--- config.mk ---
export PLATFORM = ihp-sg13g2
export DESIGN_NAME = isp_buf_reader
export DESIGN_NICKNAME = d
export VERILOG_FILES = /design/src/rtl/isp_buf_pkg.sv /design/src/rtl/isp_buf_reader_obuf.sv /design/src/rtl/isp_buf_reader.sv
export SDC_FILE = /design/constraint.sdc
export NUM_CORES = 1
export LEC_CHECK = 0
export BUFFER_PORTS_ARGS = -buffer_cell sg13g2_buf_2
export CAP_MARGIN = 20
export CORE_UTILIZATION = 49
export DETAILED_ROUTE_END_ITERATION = 7
export GPL_TIMING_DRIVEN = 1
export PLACE_DENSITY = 0.74
export SLEW_MARGIN = 25
export SYNTH_ARGS = -nofsm -noshare
export SYNTH_HDL_FRONTEND = slang
export SYNTH_SLANG_ARGS = --single-unit
--- constraint.sdc ---
create_clock -name CLK -period 1.1 [get_ports CLK]
set_clock_uncertainty 0.05 [all_clocks]
set_input_delay 0.11 -clock CLK [delete_from_list [all_inputs] [get_ports CLK]]
set_output_delay 0.11 -clock CLK [all_outputs]
set_load 0.005 [all_outputs]
--- src/rtl/isp_buf_pkg.sv ---
// Shared constants and helpers for the ISP SRAM-buffer read engine.
// Latency: n/a (package only).
// Backpressure: n/a (package only).
//
// Contents:
//   ADDR_W_DEF / DATA_W_DEF : default SRAM geometry (64 x 8)
//   PTR_W                   : pointer width for the default geometry (wrap bit + address)
//   OBUF_DEPTH / CNT_W      : output skid FIFO depth and its occupancy counter width
//   PTR_W_MAX               : widest pointer ptr_diff() can handle
//   ptr_diff()              : modulo-2**w distance between two pointers
package isp_buf_pkg;

  localparam int ADDR_W_DEF = 6;
  localparam int DATA_W_DEF = 8;
  localparam int PTR_W      = ADDR_W_DEF + 1;

  // Two entries are enough to cover the one-cycle SRAM read latency while
  // keeping full throughput: one byte being presented, one byte landing.
  localparam int OBUF_DEPTH = 2;
  localparam int CNT_W      = $clog2(OBUF_DEPTH + 1);

  localparam int PTR_W_MAX  = 16;

  // Distance wr - rd for pointers that wrap modulo 2**w. Callers zero-extend
  // their pointers to PTR_W_MAX and cast the result back to the width they
  // need, so one function serves every ADDR_W.
  function automatic logic [PTR_W_MAX-1:0] ptr_diff(
    input logic [PTR_W_MAX-1:0] wr,
    input logic [PTR_W_MAX-1:0] rd,
    input int unsigned          w
  );
    logic [PTR_W_MAX-1:0] mask;
    mask = (PTR_W_MAX'(1) << w) - PTR_W_MAX'(1);
    return (wr - rd) & mask;
  endfunction

endpackage

--- src/rtl/isp_buf_reader_obuf.sv ---
// Output skid FIFO (OBUF_DEPTH entries) between the SRAM read port and the byte stream.
// Latency: a pushed byte is visible at head_dat the cycle after the push edge.
// Backpressure: pop only when cnt != 0; push is expected only when there is room (or a pop frees it).
//
// Ports:
//   clk, srst      : clock and synchronous active-high reset (reset wins over flush)
//   flush          : empties the FIFO and drops any push in the same cycle
//   push, push_dat : write one byte into the tail
//   pop            : remove the head byte
//   cnt            : number of bytes held (0..OBUF_DEPTH)
//   head_dat       : oldest byte held; stable while no pop occurs
module isp_buf_reader_obuf
  import isp_buf_pkg::*;
#(
  parameter int DATA_W = DATA_W_DEF
) (
  input  logic              clk,
  input  logic              srst,
  input  logic              flush,
  input  logic              push,
  input  logic [DATA_W-1:0] push_dat,
  input  logic              pop,
  output logic [CNT_W-1:0]  cnt,
  output logic [DATA_W-1:0] head_dat
);

  localparam int IDX_W = (OBUF_DEPTH > 1) ? $clog2(OBUF_DEPTH) : 1;
  localparam logic [IDX_W-1:0] IDX_LAST = IDX_W'(OBUF_DEPTH - 1);

  logic [DATA_W-1:0] mem_q [OBUF_DEPTH];
  logic [DATA_W-1:0] mem_d [OBUF_DEPTH];
  logic [IDX_W-1:0]  wr_idx_q, wr_idx_d;
  logic [IDX_W-1:0]  rd_idx_q, rd_idx_d;
  logic [CNT_W-1:0]  cnt_q, cnt_d;

  logic do_push;
  logic do_pop;

  always_comb begin
    mem_d    = mem_q;
    wr_idx_d = wr_idx_q;
    rd_idx_d = rd_idx_q;
    cnt_d    = cnt_q;

    do_pop  = pop & (cnt_q != '0);
    // A push into a full FIFO is only accepted when a pop frees a slot in
    // the same cycle; otherwise it would overwrite the head.
    do_push = push & ~flush & ((cnt_q < CNT_W'(OBUF_DEPTH)) | do_pop);

    if (flush) begin
      // Stored bytes are left in place; with cnt at zero they are unreachable.
      wr_idx_d = '0;
      rd_idx_d = '0;
      cnt_d    = '0;
    end else begin
      if (do_push) begin
        mem_d[wr_idx_q] = push_dat;
        wr_idx_d        = (wr_idx_q == IDX_LAST) ? '0 : wr_idx_q + IDX_W'(1);
      end
      if (do_pop) begin
        rd_idx_d = (rd_idx_q == IDX_LAST) ? '0 : rd_idx_q + IDX_W'(1);
      end
      cnt_d = cnt_q + CNT_W'(do_push) - CNT_W'(do_pop);
    end
  end

  always_ff @(posedge clk) begin
    if (srst) begin
      for (int i = 0; i < OBUF_DEPTH; i++) begin
        mem_q[i] <= '0;
      end
      wr_idx_q <= '0;
      rd_idx_q <= '0;
      cnt_q    <= '0;
    end else begin
      for (int i = 0; i < OBUF_DEPTH; i++) begin
        mem_q[i] <= mem_d[i];
      end
      wr_idx_q <= wr_idx_d;
      rd_idx_q <= rd_idx_d;
      cnt_q    <= cnt_d;
    end
  end

  assign cnt      = cnt_q;
  assign head_dat = mem_q[rd_idx_q];

endmodule

--- src/rtl/isp_buf_reader.sv ---
// Read engine for the 2**ADDR_W x DATA_W two-port ISP SRAM buffer; streams bytes out as valid/ready.
// Latency: WR_PTR moves ahead in cycle N -> REN in N -> TVALID in N+2; then 1 byte/cycle gapless.
// Backpressure: TREADY low stops issue once 2 bytes are held or in flight; RD_PTR then lags WR_PTR.
//
// Ports:
//   CLK, SRST       : clock (shared with the SRAM), synchronous active-high reset
//   WR_PTR          : producer write pointer, ADDR_W+1 bits, MSB is the wrap bit
//   FLUSH           : discard every unread byte; RD_PTR jumps to WR_PTR
//   RADDR, REN, RD  : SRAM read port; RD is valid the cycle after REN
//   RD_PTR          : read-issue pointer handed back to the producer for full detection
//   EMPTY           : nothing left in SRAM, in flight, or buffered
//   TDATA/TVALID/TREADY : output byte stream
//   LEVEL           : only with ISP_BUF_READER_LEVEL_EN defined; total bytes still owed
//                     to the stream (SRAM backlog + in flight + buffered), 0..2**ADDR_W+2
module isp_buf_reader
  import isp_buf_pkg::*;
#(
  parameter int ADDR_W = ADDR_W_DEF,
  parameter int DATA_W = DATA_W_DEF
) (
  input  logic              CLK,
  input  logic              SRST,
  input  logic [ADDR_W:0]   WR_PTR,
  input  logic              FLUSH,
  output logic [ADDR_W-1:0] RADDR,
  output logic              REN,
  input  logic [DATA_W-1:0] RD,
  output logic [ADDR_W:0]   RD_PTR,
  output logic              EMPTY,
  output logic [DATA_W-1:0] TDATA,
  output logic              TVALID,
  input  logic              TREADY
`ifdef ISP_BUF_READER_LEVEL_EN
  ,
  output logic [ADDR_W+1:0] LEVEL
`endif
);

  localparam int PW    = ADDR_W + 1;
  localparam int OCC_W = CNT_W + 1;

  logic [PW-1:0]    rd_ptr_q, rd_ptr_d;
  logic             inflight_q, inflight_d;

  logic [CNT_W-1:0] obuf_cnt;
  logic [OCC_W-1:0] occ;
  logic             avail;
  logic             pop;
  logic             ren;

  // Output FIFO: the byte read in the previous cycle is captured
  // unconditionally; the issue rule guarantees there is room for it.
  isp_buf_reader_obuf #(
    .DATA_W (DATA_W)
  ) u_obuf (
    .clk      (CLK),
    .srst     (SRST),
    .flush    (FLUSH),
    .push     (inflight_q),
    .push_dat (RD),
    .pop      (pop),
    .cnt      (obuf_cnt),
    .head_dat (TDATA)
  );

  assign TVALID = (obuf_cnt != '0);
  assign pop    = TVALID & TREADY;
  assign avail  = (WR_PTR != rd_ptr_q);

  // Bytes already committed to the FIFO: held entries plus the read that
  // lands next cycle. A new read is allowed while that stays within the
  // FIFO depth, counting a pop in this cycle as freeing one slot.
  assign occ = OCC_W'(obuf_cnt) + OCC_W'(inflight_q);

  always_comb begin
    ren        = 1'b0;
    rd_ptr_d   = rd_ptr_q;
    inflight_d = 1'b0;

    if (avail && !FLUSH && !SRST) begin
      if ((occ < OCC_W'(OBUF_DEPTH)) || ((occ == OCC_W'(OBUF_DEPTH)) && pop)) begin
        ren = 1'b1;
      end
    end

    if (FLUSH) begin
      // Everything the producer has published so far is considered consumed;
      // the read in flight (if any) is dropped by the FIFO flush.
      rd_ptr_d = WR_PTR;
    end else if (ren) begin
      rd_ptr_d   = rd_ptr_q + PW'(1);
      inflight_d = 1'b1;
    end
  end

  always_ff @(posedge CLK) begin
    if (SRST) begin
      rd_ptr_q   <= '0;
      inflight_q <= 1'b0;
    end else begin
      rd_ptr_q   <= rd_ptr_d;
      inflight_q <= inflight_d;
    end
  end

  assign REN    = ren;
  assign RADDR  = rd_ptr_q[ADDR_W-1:0];
  assign RD_PTR = rd_ptr_q;
  assign EMPTY  = ~avail & ~inflight_q & (obuf_cnt == '0);

`ifdef ISP_BUF_READER_LEVEL_EN
  // Moving a byte from SRAM to in-flight to the FIFO leaves the sum
  // unchanged; only a pop or a producer write changes it.
  logic [ADDR_W+1:0] lvl_backlog;

  assign lvl_backlog = (ADDR_W+2)'(ptr_diff(PTR_W_MAX'(WR_PTR), PTR_W_MAX'(rd_ptr_q), PW));
  assign LEVEL       = lvl_backlog + (ADDR_W+2)'(inflight_q) + (ADDR_W+2)'(obuf_cnt);
`endif

endmodule

* After elaboration in Yosys (flattened, before gate mapping)
Index checks and enable logic that the tools add are counted. W data, S select, Z words.
Cells by class: add/subtract/negate cells 6, $lt $le $gt $ge 5, equal/unequal tests 2, muxes and demuxes 13, bitwise logic cells 12, reduce and logical (&&, ||, !) cells 12
Operator list (number):
- $mux W8 | 4
- $bwmux W16 | 1
- $mux W7 | 2
- $demux W8 S1 | 1
- $add A7 B1 Y7 const B | 1
- $ne A7 B7 Y1 | 1
- $and A1 B1 Y1 | 6
- $mux W1 | 5
- $ge A2 B2 Y1 const B | 2
- $logic_and A1 B1 Y1 | 4
- $not A1 Y2 | 2
- $reduce_bool A2 Y1 | 2
- $add A2 B1 Y3 | 1
- $eq A3 B2 Y1 const B | 1
- $lt A3 B2 Y1 const B | 1
- $not A1 Y1 | 3
- $add A1 B1 Y1 const B | 2
- $add A2 B1 Y2 | 1
- $logic_not A1 Y1 | 2
- $logic_not A2 Y1 | 1
- $lt A2 B1 Y1 const B | 1
- $lt A2 B2 Y1 const B | 1
- $reduce_and A2 Y1 | 1
- $reduce_or A2 Y1 | 1
- 3 further kinds | 3
Storage, ports and cells: flip-flop bits (word level) 28, input bits 19, output and inout bits 24, logic and storage cells 57

* Longest topological paths before layout
Gate-level depths: netlist (run 1).
depth after elaboration 8, gate-level depth with buffers 7, depth with buffers taken out 5

* Cells and area by module
A second synthesis (run 1) with hierarchy kept.
Second synthesis, totals: cells, all modules 172, area, all modules 3040.9 µm²
Modules (own cells, without submodules):
- isp_buf_reader_obuf | times used 1, cells each 99, area each 1945.0 µm²
- isp_buf_reader | times used 1, cells each 73, area each 1095.9 µm²

* Worst setup path after synthesis (run 1)
No wires, ideal clock.
path type reg2reg, start point register rd_ptr_q[0], in the netlist RD_PTR[0], end point register rd_ptr_q[1], in the netlist RD_PTR[1], arrival time 0.904 ns, slack 0.008 ns, stages on the path, launching flop included 7, path buffers 1, period minus slack after synthesis 1.092 ns, path through dfrbpq_1 -> xnor2_1 -> and4_1 -> a221oi_1 -> buf_4 -> nand2_2 -> a221oi_1
Between the ends: cells in the longest elaborated chain, start to end 5, elaborated cells on any way between the ends 8, those cells by class 1 x add/sub; 1 x eq/ne; 3 x mux; 3 x reduce/logical
RTL lines:
- start: declaration | RTL line isp_buf_reader.sv:42 | logic [PW-1:0] rd_ptr_q, rd_ptr_d;
- start signal: assignment | RTL line isp_buf_reader.sv:101 | rd_ptr_q <= rd_ptr_d;
- $ne A7 B7 Y1 | RTL line isp_buf_reader.sv:68 | assign avail = (WR_PTR != rd_ptr_q);
- $logic_and A1 B1 Y1 (2 in series) | RTL line isp_buf_reader.sv:80 | if (avail && !FLUSH && !SRST) begin
- $mux W1 | RTL line isp_buf_reader.sv:80
- via REN | RTL line isp_buf_reader.sv:26 | output logic REN,
- $reduce_bool A2 Y1 (no line)
The timed path passes the listed nets, and every way through them passes these cells. The select of a mux whose other input is x is not followed. A chain may end at the register's enable or synchronous reset.

* Worst setup path in the final report (run 1)
start point register rd_ptr_q[3], in the netlist RD_PTR[3], end point output port REN
Between the ends: cells in the longest elaborated chain, start to end 4
RTL lines (RTL line):
- $ne A7 B7 Y1 | isp_buf_reader.sv:68
- $logic_and A1 B1 Y1 (2 in series) | isp_buf_reader.sv:80
- $mux W1 | isp_buf_reader.sv:80
- end: declaration | isp_buf_reader.sv:26
No other way between the ends.

==> results of run 1 <==
==> cells by family (layout without fill, tap and decap cells) <==
| group | Yosys count | after routing | synth area share |
|---|---|---|---|
| xor+xnor | 10 | 10 | 0.05038 |
| compound gates | 44 | 44 | 0.1504 |
| simple gates | 70 | 70 | 0.2059 |
| mux | 9 | 9 | 0.05731 |
| buf+inv | 19 | 105 | 0.05731 |
| other cells | 1 | 28 | 0.002519 |
| flops | 28 | 28 | 0.4761 |
==> worst min-delay path, stage by stage <==
cell     delay (ns)
buf_2          0.06
nand2_1        0.03
a21oi_1        0.05
==> layout by cell type, fill, tap and decap left out, types with 2 or more instances in the layout <==
master / instances
buf_2: 45
buf_1: 45
nand2_1: 38
tiehi: 28
a21oi_1: 24
dfrbpq_1: 23
nor2_1: 10
xnor2_1: 9
o21ai_1: 9
mux2_1: 8
buf_4: 7
a22oi_1: 6
dfrbpq_2: 5
nor2b_1: 5
inv_1: 4
nand3_1: 3
a221oi_1: 3
buf_8: 3
or2_1: 2
and4_1: 2
a21o_1: 2
nor3_2: 2
nand3b_1: 2
==> sequential cells by signal (all words and copies together) (netlist names) <==
signal / count
u_obuf.cnt: 2
u_obuf.wr_idx_q: 1
u_obuf.mem_q: 16
u_obuf.rd_idx_q: 1
inflight_q: 1
RD_PTR: 7
==> layer usage <==
layer / up-vias / global-route usage / share of wire / wire, um
Metal1: 840 / - / - / -
Metal2: 670 / 0.1780 / 0.51 / 3080
Metal3: 59 / 0.1106 / 0.45 / 2694
Metal4: 0 / 0.001541 / 0.037 / 223
Metal5: - / 0 / 0 / 0
==> final cells by class <==
cell class              instances  area share
tie cells                      28     0.05251
clock buffers                   5     0.01875
repair buffers                 95      0.2157
inverters                       5    0.007501
multi-input cells             133      0.3488
flip-flops and latches         28      0.3568
==> stage by stage <==
stage | worst slack, ns | hold WS [ns] | setup TNS, ns
finish | -0.1472 | 0.04023 | -1.119
global route | -0.2293 | 0.04082 | -1.795
global placement | -0.05340 | 0.2358 | -0.2412
CTS | -0.1226 | 0.03581 | -0.8454
detailed placement | -0.06774 | 0.2419 | -0.5044
floorplan | 0.007583 | 0.1127 | 0
==> where the power goes <==
group	switching, W	internal, W	total (W)
Sequential	0.0000111	0.00141	0.00142
Clock	0.000209	0.000168	0.000377
Combinational	0.000128	0.000121	0.000249
Total	0.000348	0.00170	0.00205
==> final timing paths <==
path / start / slack (ns) / end
max: RD_PTR[3] / -0.15 / REN
min: RD[0] / 0.04 / u_obuf.mem_q[0]
max reg2reg: RD_PTR[3] / -0.14 / RD_PTR[1]
min reg2reg: u_obuf.mem_q[0] / 0.25 / u_obuf.mem_q[0]
==> timing repair <==
item                                    in CTS  in global routing
pin swaps                                   14                  8
resized for setup                            4                  3
setup buffers                                7                  2
endpoints found under the setup margin      17                 10
==> impl_metrics.env, run 1 <==
export IMPL_tap_cells=0
export IMPL_hold_violations=0
export IMPL_drcViolationCount=0
export IMPL_fmax_mhz=801.8
export IMPL_cts_num_sinks=28
export IMPL_criticalPathCategory="reg2out"
export IMPL_cp_top_family="buffers and inverters"
export IMPL_synth_most_common_cell="nand2_1"
export IMPL_antenna_cells=0
export IMPL_numCtsBuffers=5
export IMPL_cts_root_buf="buf_4"
export IMPL_ys_top_cells_by_area="dfrbpq_1 48%, nand2_1 9.6%, a21oi_1 7.6%, mux2_1 5.0%, xnor2_1 4.5%"
export IMPL_endpoint_kind="output pin"
export IMPL_synth_main_ff_cell="dfrbpq_1"
export IMPL_nets=315
export IMPL_r2r_cells=7
export IMPL_ant_nets=0
export IMPL_hold_class="in2reg"
export IMPL_crit_slowest_cell="a221oi_1"
export IMPL_crit_chain="xnor2_1, and4_1, a221oi_1, buf_4, buf_2"
export IMPL_holdPathStages=3
export IMPL_period_share=1.134
export IMPL_total_power_w=0.002049
export IMPL_die_area_um2=12470
export IMPL_die_w_um=111.7
export IMPL_placedCellCount=280
export IMPL_violations="setup timing"
export IMPL_slowest_delay_ns=0.22
export IMPL_cp_num_cells=5
export IMPL_post_route_min_period_ns=1.247
export IMPL_grt_overflow_total=0
export IMPL_fp_dieH_um=111.7
export IMPL_avgSynthCellArea_um2=15.92
export IMPL_drtIter0Drc=67
export IMPL_grt_pass1_wl_um=9907
export IMPL_n_fill_cell=274
export IMPL_peakVddDrop_mv=7.008
export IMPL_drive_gt1_frac=0.2313
export IMPL_max_clock_path_buffers=2
export IMPL_cp_max_fo=4
export IMPL_relSlewSlack=0.9215
export IMPL_ys_types=32
export IMPL_grt_usage=0.07045
export IMPL_drtPass1Iterations=4
export IMPL_crit_required_ns=0.94
export IMPL_syn_inst=181
export IMPL_p_per_area_nw_per_um2=529.4
export IMPL_cp_num_buf_inv=2
export IMPL_via_per_inst=5.337
export IMPL_vias=1569
export IMPL_wire_per_inst_um=20.40
export IMPL_design_area_um2=3870
export IMPL_start_util=0.5257
export IMPL_synth_seq_cells=28
export IMPL_clk_latency_ns=0.19
export IMPL_yosysTopAreaCell="dfrbpq_1"
export IMPL_setup_ws_ns=-0.1472
export IMPL_fanout_violations=0
export IMPL_synth_cell_area_um2=2881
export IMPL_syn_to_final_growth_pct=34.32
export IMPL_stdcell_count=294
export IMPL_cts_hold_buffers=0
export IMPL_gp_congestion=0.5419
export IMPL_arrival_ns=1.09
export IMPL_routed_wl_um=5998
export IMPL_dp_hpwl_um=4747
export IMPL_start_kind="register"
export IMPL_leakage_nw=121.2
export IMPL_max_slew_worst_pin_slew_ns=0.1969
export IMPL_synth_top_area_frac=0.4761
export IMPL_coreArea_um2=5481
export IMPL_maxCapViolCount=0
export IMPL_yosys_warnings=1
export IMPL_grt_pass1_vias=1628
export IMPL_cts_tree="done"
export IMPL_multiInputGateArea_um2=1350
export IMPL_outcome="finished, violations left"
export IMPL_rsz0062_at_grt="true"
export IMPL_place_area_um2=3685
export IMPL_antenna_found_initial=0
export IMPL_layout_area_seq_um2=1381
export IMPL_io_buffers=42
export IMPL_setup_viol=9
export IMPL_final_core_util=0.7061
export IMPL_ioPinCount=43
export IMPL_row_count=19
export IMPL_synth_common_cells="38 x nand2_1, 28 x dfrbpq_1, 24 x a21oi_1, 10 x nor2_1"
export IMPL_drv_slew=0
export IMPL_path_clk_slew_ns=0.05
export IMPL_htree_levels=2
export IMPL_grt_max_degree=9
export IMPL_yosysSeqAreaShare=0.4761
No activity file was read; power rests on OpenSTA's default activity.
==> run 2, diff against run 1 <==
- CORE_MARGIN: unset -> 35
==> impl_metrics.env, run 2 (synthesis results as in run 1) <==
export IMPL_clkPwrFrac=0.183
export IMPL_grt_max_degree=9
export IMPL_routed_wl_um=6727
export IMPL_final_cell_mix="50 x buf_2, 38 x nand2_1, 37 x buf_1"
export IMPL_grt_pass1_wl_um=10350
export IMPL_p_seq_frac=0.695
export IMPL_drv_slew=0
export IMPL_cts_root_buf="buf_4"
export IMPL_cts_num_sinks=28
export IMPL_antenna_cells=0
export IMPL_max_clock_path_buffers=2
export IMPL_place_area_um2=3652
export IMPL_hold_violations=0
export IMPL_fp_dieH_um=146.7
export IMPL_r2r_cells=7
export IMPL_drcViolationCount=0
export IMPL_design_area_um2=3839
export IMPL_violations="setup timing"
export IMPL_ant_nets=0
export IMPL_top_register="u_obuf.mem_q"
export IMPL_clk_latency_ns=0.19
export IMPL_maxCapViolCount=0
export IMPL_fmax_mhz=846.2
export IMPL_pwr_share_comb=0.122
export IMPL_grt_overflow_total=0
export IMPL_coreArea_um2=5481
export IMPL_post_route_min_period_ns=1.182
export IMPL_endpoint_kind="output pin"
export IMPL_placedCellCount=278
export IMPL_gp_congestion=0.5266
export IMPL_p_sw_frac=0.1694
export IMPL_setup_viol=9
export IMPL_holdPathStages=3
export IMPL_htree_levels=2
export IMPL_stdcell_count=290
export IMPL_grt_usage=0.04200
export IMPL_wire_per_inst_um=23.20
export IMPL_io_buffers=42
export IMPL_outcome="finished, violations left"
export IMPL_row_count=19
export IMPL_crit_required_ns=0.94
export IMPL_tap_cells=0
export IMPL_cts_tree="done"
export IMPL_die_w_um=146.7
export IMPL_pre_cts_slack_ns=-0.06755
export IMPL_start_util=0.5257
export IMPL_vias=1526
export IMPL_rsz0062_at_grt="true"
export IMPL_path_clk_slew_ns=0.05
export IMPL_fanout_violations=0
export IMPL_internal_power_w=0.001698
export IMPL_cp_max_fo=2
export IMPL_max_slew_worst_pin_slew_ns=0.1648
export IMPL_p_sw_w=0.0003462
export IMPL_peakVddDrop_mv=7.828
export IMPL_leakage_nw=120.7
export IMPL_nets=311
export IMPL_drive_gt1_frac=0.2414
export IMPL_drtIter0Drc=80
export IMPL_final_common_cell="buf_2"
export IMPL_via_per_inst=5.262
export IMPL_p_per_area_nw_per_um2=532.4
export IMPL_criticalPathCategory="reg2out"
export IMPL_antenna_found_initial=0
export IMPL_start_kind="register"
export IMPL_dp_hpwl_um=5537
export IMPL_setup_ws_ns=-0.08175
export IMPL_hold_class="in2reg"
export IMPL_syn_to_final_growth_pct=33.25
export IMPL_grt_pass1_vias=1598
export IMPL_arrival_ns=1.02
export IMPL_largest_reg_flops=16
export IMPL_die_area_um2=21520
export IMPL_relSlewSlack=0.9343
export IMPL_drtPass1Iterations=4
export IMPL_numCtsBuffers=5
export IMPL_period_share=1.074
export IMPL_ioPinCount=43
-- run 2: changes by cell type in the layout (fill, tap and decap cells not counted) --
cell	before	now
buf_4	7	6
buf_1	45	37
dfrbpq_1	23	25
dfrbpq_2	5	3
buf_2	45	50
-- run 2: worst max-delay path: stages (launching register included) --
cell and delay (ns):
dfrbpq_1 0.19, xnor2_1 0.12, and4_1 0.11, a221oi_1 0.19, buf_2 0.14, buf_2 0.09
-- run 2: power by group through the flow --
stage                     registers [W]  clock network, W  logic [W]
final                           0.00142          0.000375   0.000249
after global routing            0.00142          0.000418   0.000276
after CTS                       0.00142          0.000386   0.000243
after detailed placement        0.00144                 0   0.000232
after global placement          0.00144                 0   0.000229
after floorplan                 0.00145                 0   0.000111
-- run 2: area by class of cell --
class / instances / area (um^2)
multi-input cells: 133 / 1350
tie cells: 28 / 203.2
inverters: 5 / 29.03
repair buffers: 91 / 807.4
flip-flops and latches: 28 / 1377
clock buffers: 5 / 72.58
fillers: 285 / 1642
-- run 2: layer usage --
layer	global-route usage	routed length [um]	vias up
Metal1	-	-	826
Metal2	0.1005	3648	683
Metal3	0.07048	3021	17
Metal4	0	57	0
Metal5	0	0	-
-- run 2: path summary, 6_finish.rpt --
path / slack, ns / startpoint / end
max: -0.08 / RD_PTR[0] / REN
min reg2reg: 0.25 / u_obuf.mem_q[13] / u_obuf.mem_q[13]
max reg2reg: -0.06 / RD_PTR[3] / RD_PTR[1]
min: 0.04 / RD[6] / u_obuf.mem_q[6]
-- run 2: timing repair --
item | CTS | global route
endpoints found under the hold margin | 0 | 0
hold buffers | 0 | 0
pin swaps | 12 | 5
setup buffers | 6 | 2
gates resized for setup | 6 | 5
setup endpoints to repair | 19 | 25
-- run 2: metrics by stage --
| step | TNS, ns | power [W] | util | hold WS [ns] |
|---|---|---|---|---|
| after global routing | -0.9906 | 0.002114 | 0.7004 | 0.02803 |
| after detailed placement | -0.2379 | 0.001670 | 0.6663 | 0.2406 |
| after global placement | -0.01869 | 0.001667 | 0.6663 | 0.2371 |
| after floorplan | 0 | 0.001557 | - | 0.1127 |
| after CTS | -0.3300 | 0.002048 | 0.6938 | 0.03600 |
| final | -0.3625 | 0.002044 | 0.7004 | 0.04233 |
==> run 3, diff against run 2 <==
- PLACE_DENSITY: 0.74 -> 0.78
- TNS_END_PERCENT: unset -> 50
==> impl_metrics.env, run 3 (synthesis results as in run 1) <==
export IMPL_outcome="finished, violations left"
export IMPL_violations="setup timing"
export IMPL_cts_root_buf="buf_4"
export IMPL_layout_area_seq_um2=1375
export IMPL_routed_wl_um=6420
export IMPL_arrival_ns=1.22
export IMPL_n_fill_cell=294
export IMPL_setup_ws_ns=-0.1047
export IMPL_ant_nets=0
export IMPL_clk_latency_ns=0.19
export IMPL_fp_dieH_um=146.7
export IMPL_maxCapViolCount=0
export IMPL_die_w_um=146.7
export IMPL_grt_max_degree=9
export IMPL_crit_slowest_cell="dfrbpq_1"
export IMPL_final_cell_mix="51 x buf_2, 38 x nand2_1, 28 x tiehi"
export IMPL_endpoint_kind="register"
export IMPL_syn_to_final_growth_pct=28.27
export IMPL_drive_gt1_frac=0.2436
export IMPL_cts_hold_buffers=0
export IMPL_crit_required_ns=1.11
export IMPL_grt_usage=0.03964
export IMPL_total_power_w=0.002027
export IMPL_criticalPathCategory="reg2reg"
export IMPL_path_clk_slew_ns=0.05
export IMPL_drcViolationCount=0
export IMPL_max_clock_path_buffers=2
export IMPL_die_area_um2=21520
export IMPL_vias=1456
export IMPL_antenna_cells=0
export IMPL_holdWs_ns=0.03618
export IMPL_largest_reg_flops=16
export IMPL_multiInputGateArea_um2=1339
export IMPL_crit_start="RD_PTR[0]"
export IMPL_pre_cts_slack_ns=-0.0007371
export IMPL_post_route_min_period_ns=1.205
export IMPL_nets=296
export IMPL_stdcell_count=275
export IMPL_hold_violations=0
export IMPL_top_register="u_obuf.mem_q"
export IMPL_cp_top_family="compound AO/OA/AOI/OAI gates"
export IMPL_grt_overflow_total=0
export IMPL_row_count=19
export IMPL_wire_per_inst_um=23.35
export IMPL_grt_pass1_vias=1437
export IMPL_crit_chain="xnor2_1, and4_1, a221oi_1, buf_2, buf_2, nand2_2, a221oi_1"
export IMPL_slowest_delay_ns=0.19
export IMPL_hold_class="in2reg"
export IMPL_drtIter0Drc=48
export IMPL_rsz0062_at_grt="true"
export IMPL_drtPass1Iterations=4
export IMPL_coreArea_um2=5481
export IMPL_antenna_found_initial=0
export IMPL_max_slew_worst_pin_slew_ns=0.1965
export IMPL_fanout_violations=0
export IMPL_cts_tree="done"
export IMPL_io_buffers=42
export IMPL_htree_levels=2
export IMPL_via_per_inst=5.295
export IMPL_setup_viol=9
export IMPL_cp_max_fo=3
export IMPL_gp_congestion=0.5014
export IMPL_ioPinCount=43
export IMPL_relSlewSlack=0.9216
export IMPL_cts_num_sinks=28
export IMPL_cp_num_buf_inv=2
export IMPL_fmax_mhz=830.1
export IMPL_leakage_nw=126.9
export IMPL_p_per_area_nw_per_um2=548.4
export IMPL_numCtsBuffers=5
export IMPL_grt_pass1_wl_um=9540
export IMPL_tap_cells=0
export IMPL_placedCellCount=260
export IMPL_peakVddDrop_mv=4.107
export IMPL_start_kind="register"
export IMPL_min_from="RD[7]"
export IMPL_final_common_cell="buf_2"
export IMPL_start_util=0.5257
export IMPL_dp_hpwl_um=5046
export IMPL_reg2reg_from="RD_PTR[0]"
export IMPL_period_share=1.095
export IMPL_drv_slew=0
run 3: changes by cell type in the layout (fill, tap and decap cells not counted), sizes merged:
cell / previous run / this run
buf: 96 / 81
run 3: per-layer routing:
metal,track usage,routed length [um],vias to the layer above
Metal5,0,0,-
Metal4,0,170,2
Metal3,0.05590,2385,35
Metal2,0.1083,3864,620
Metal1,-,-,799
run 3: timing repair:
| item | 4_1_cts | 5_1_grt |
|---|---|---|
| endpoints found under the setup margin | 7 | 25 |
| resized for setup | 3 | 2 |
| setup buffers | 6 | 6 |
| pin swaps | 11 | 15 |
run 3: tightest hold or removal path: cells and delay by family:
kind | cells | cell delay, ns
buf+inv | 1 | 0.06
compound gates | 1 | 0.05
simple gates | 1 | 0.03
run 3: per-stage QoR:
step	util	setup TNS [ns]	instance area, um^2
final	0.6743	-0.5700	3696
after global placement	0.6458	0	3540
after global routing	0.6743	-2.489	3696
after CTS	0.6687	-0.2718	3665
after detailed placement	0.6458	-0.0007371	3540
after floorplan	-	0	3077
run 3: area by class of cell:
type,instances,area share
clock buffers,5,0.01964
inverters,5,0.007855
multi-input cells,133,0.3623
flip-flops and latches,28,0.3721
tie cells,28,0.05498
repair buffers,76,0.1831
run 3: power breakdown:
group | internal (W) | total, W | switching (W)
Combinational | 0.000104 | 0.000226 | 0.000122
Sequential | 0.00141 | 0.00142 | 0.00000978
Clock | 0.000169 | 0.000382 | 0.000213
run 3: path summary, 6_finish.rpt:
kind                            to  slack (ns)  cells past startpoint
setup / recovery         RD_PTR[1]       -0.10                      7
hold / removal    u_obuf.mem_q[15]        0.04                      3
hold reg to reg   u_obuf.mem_q[15]        0.25                      2
setup reg to reg         RD_PTR[1]       -0.10                      7
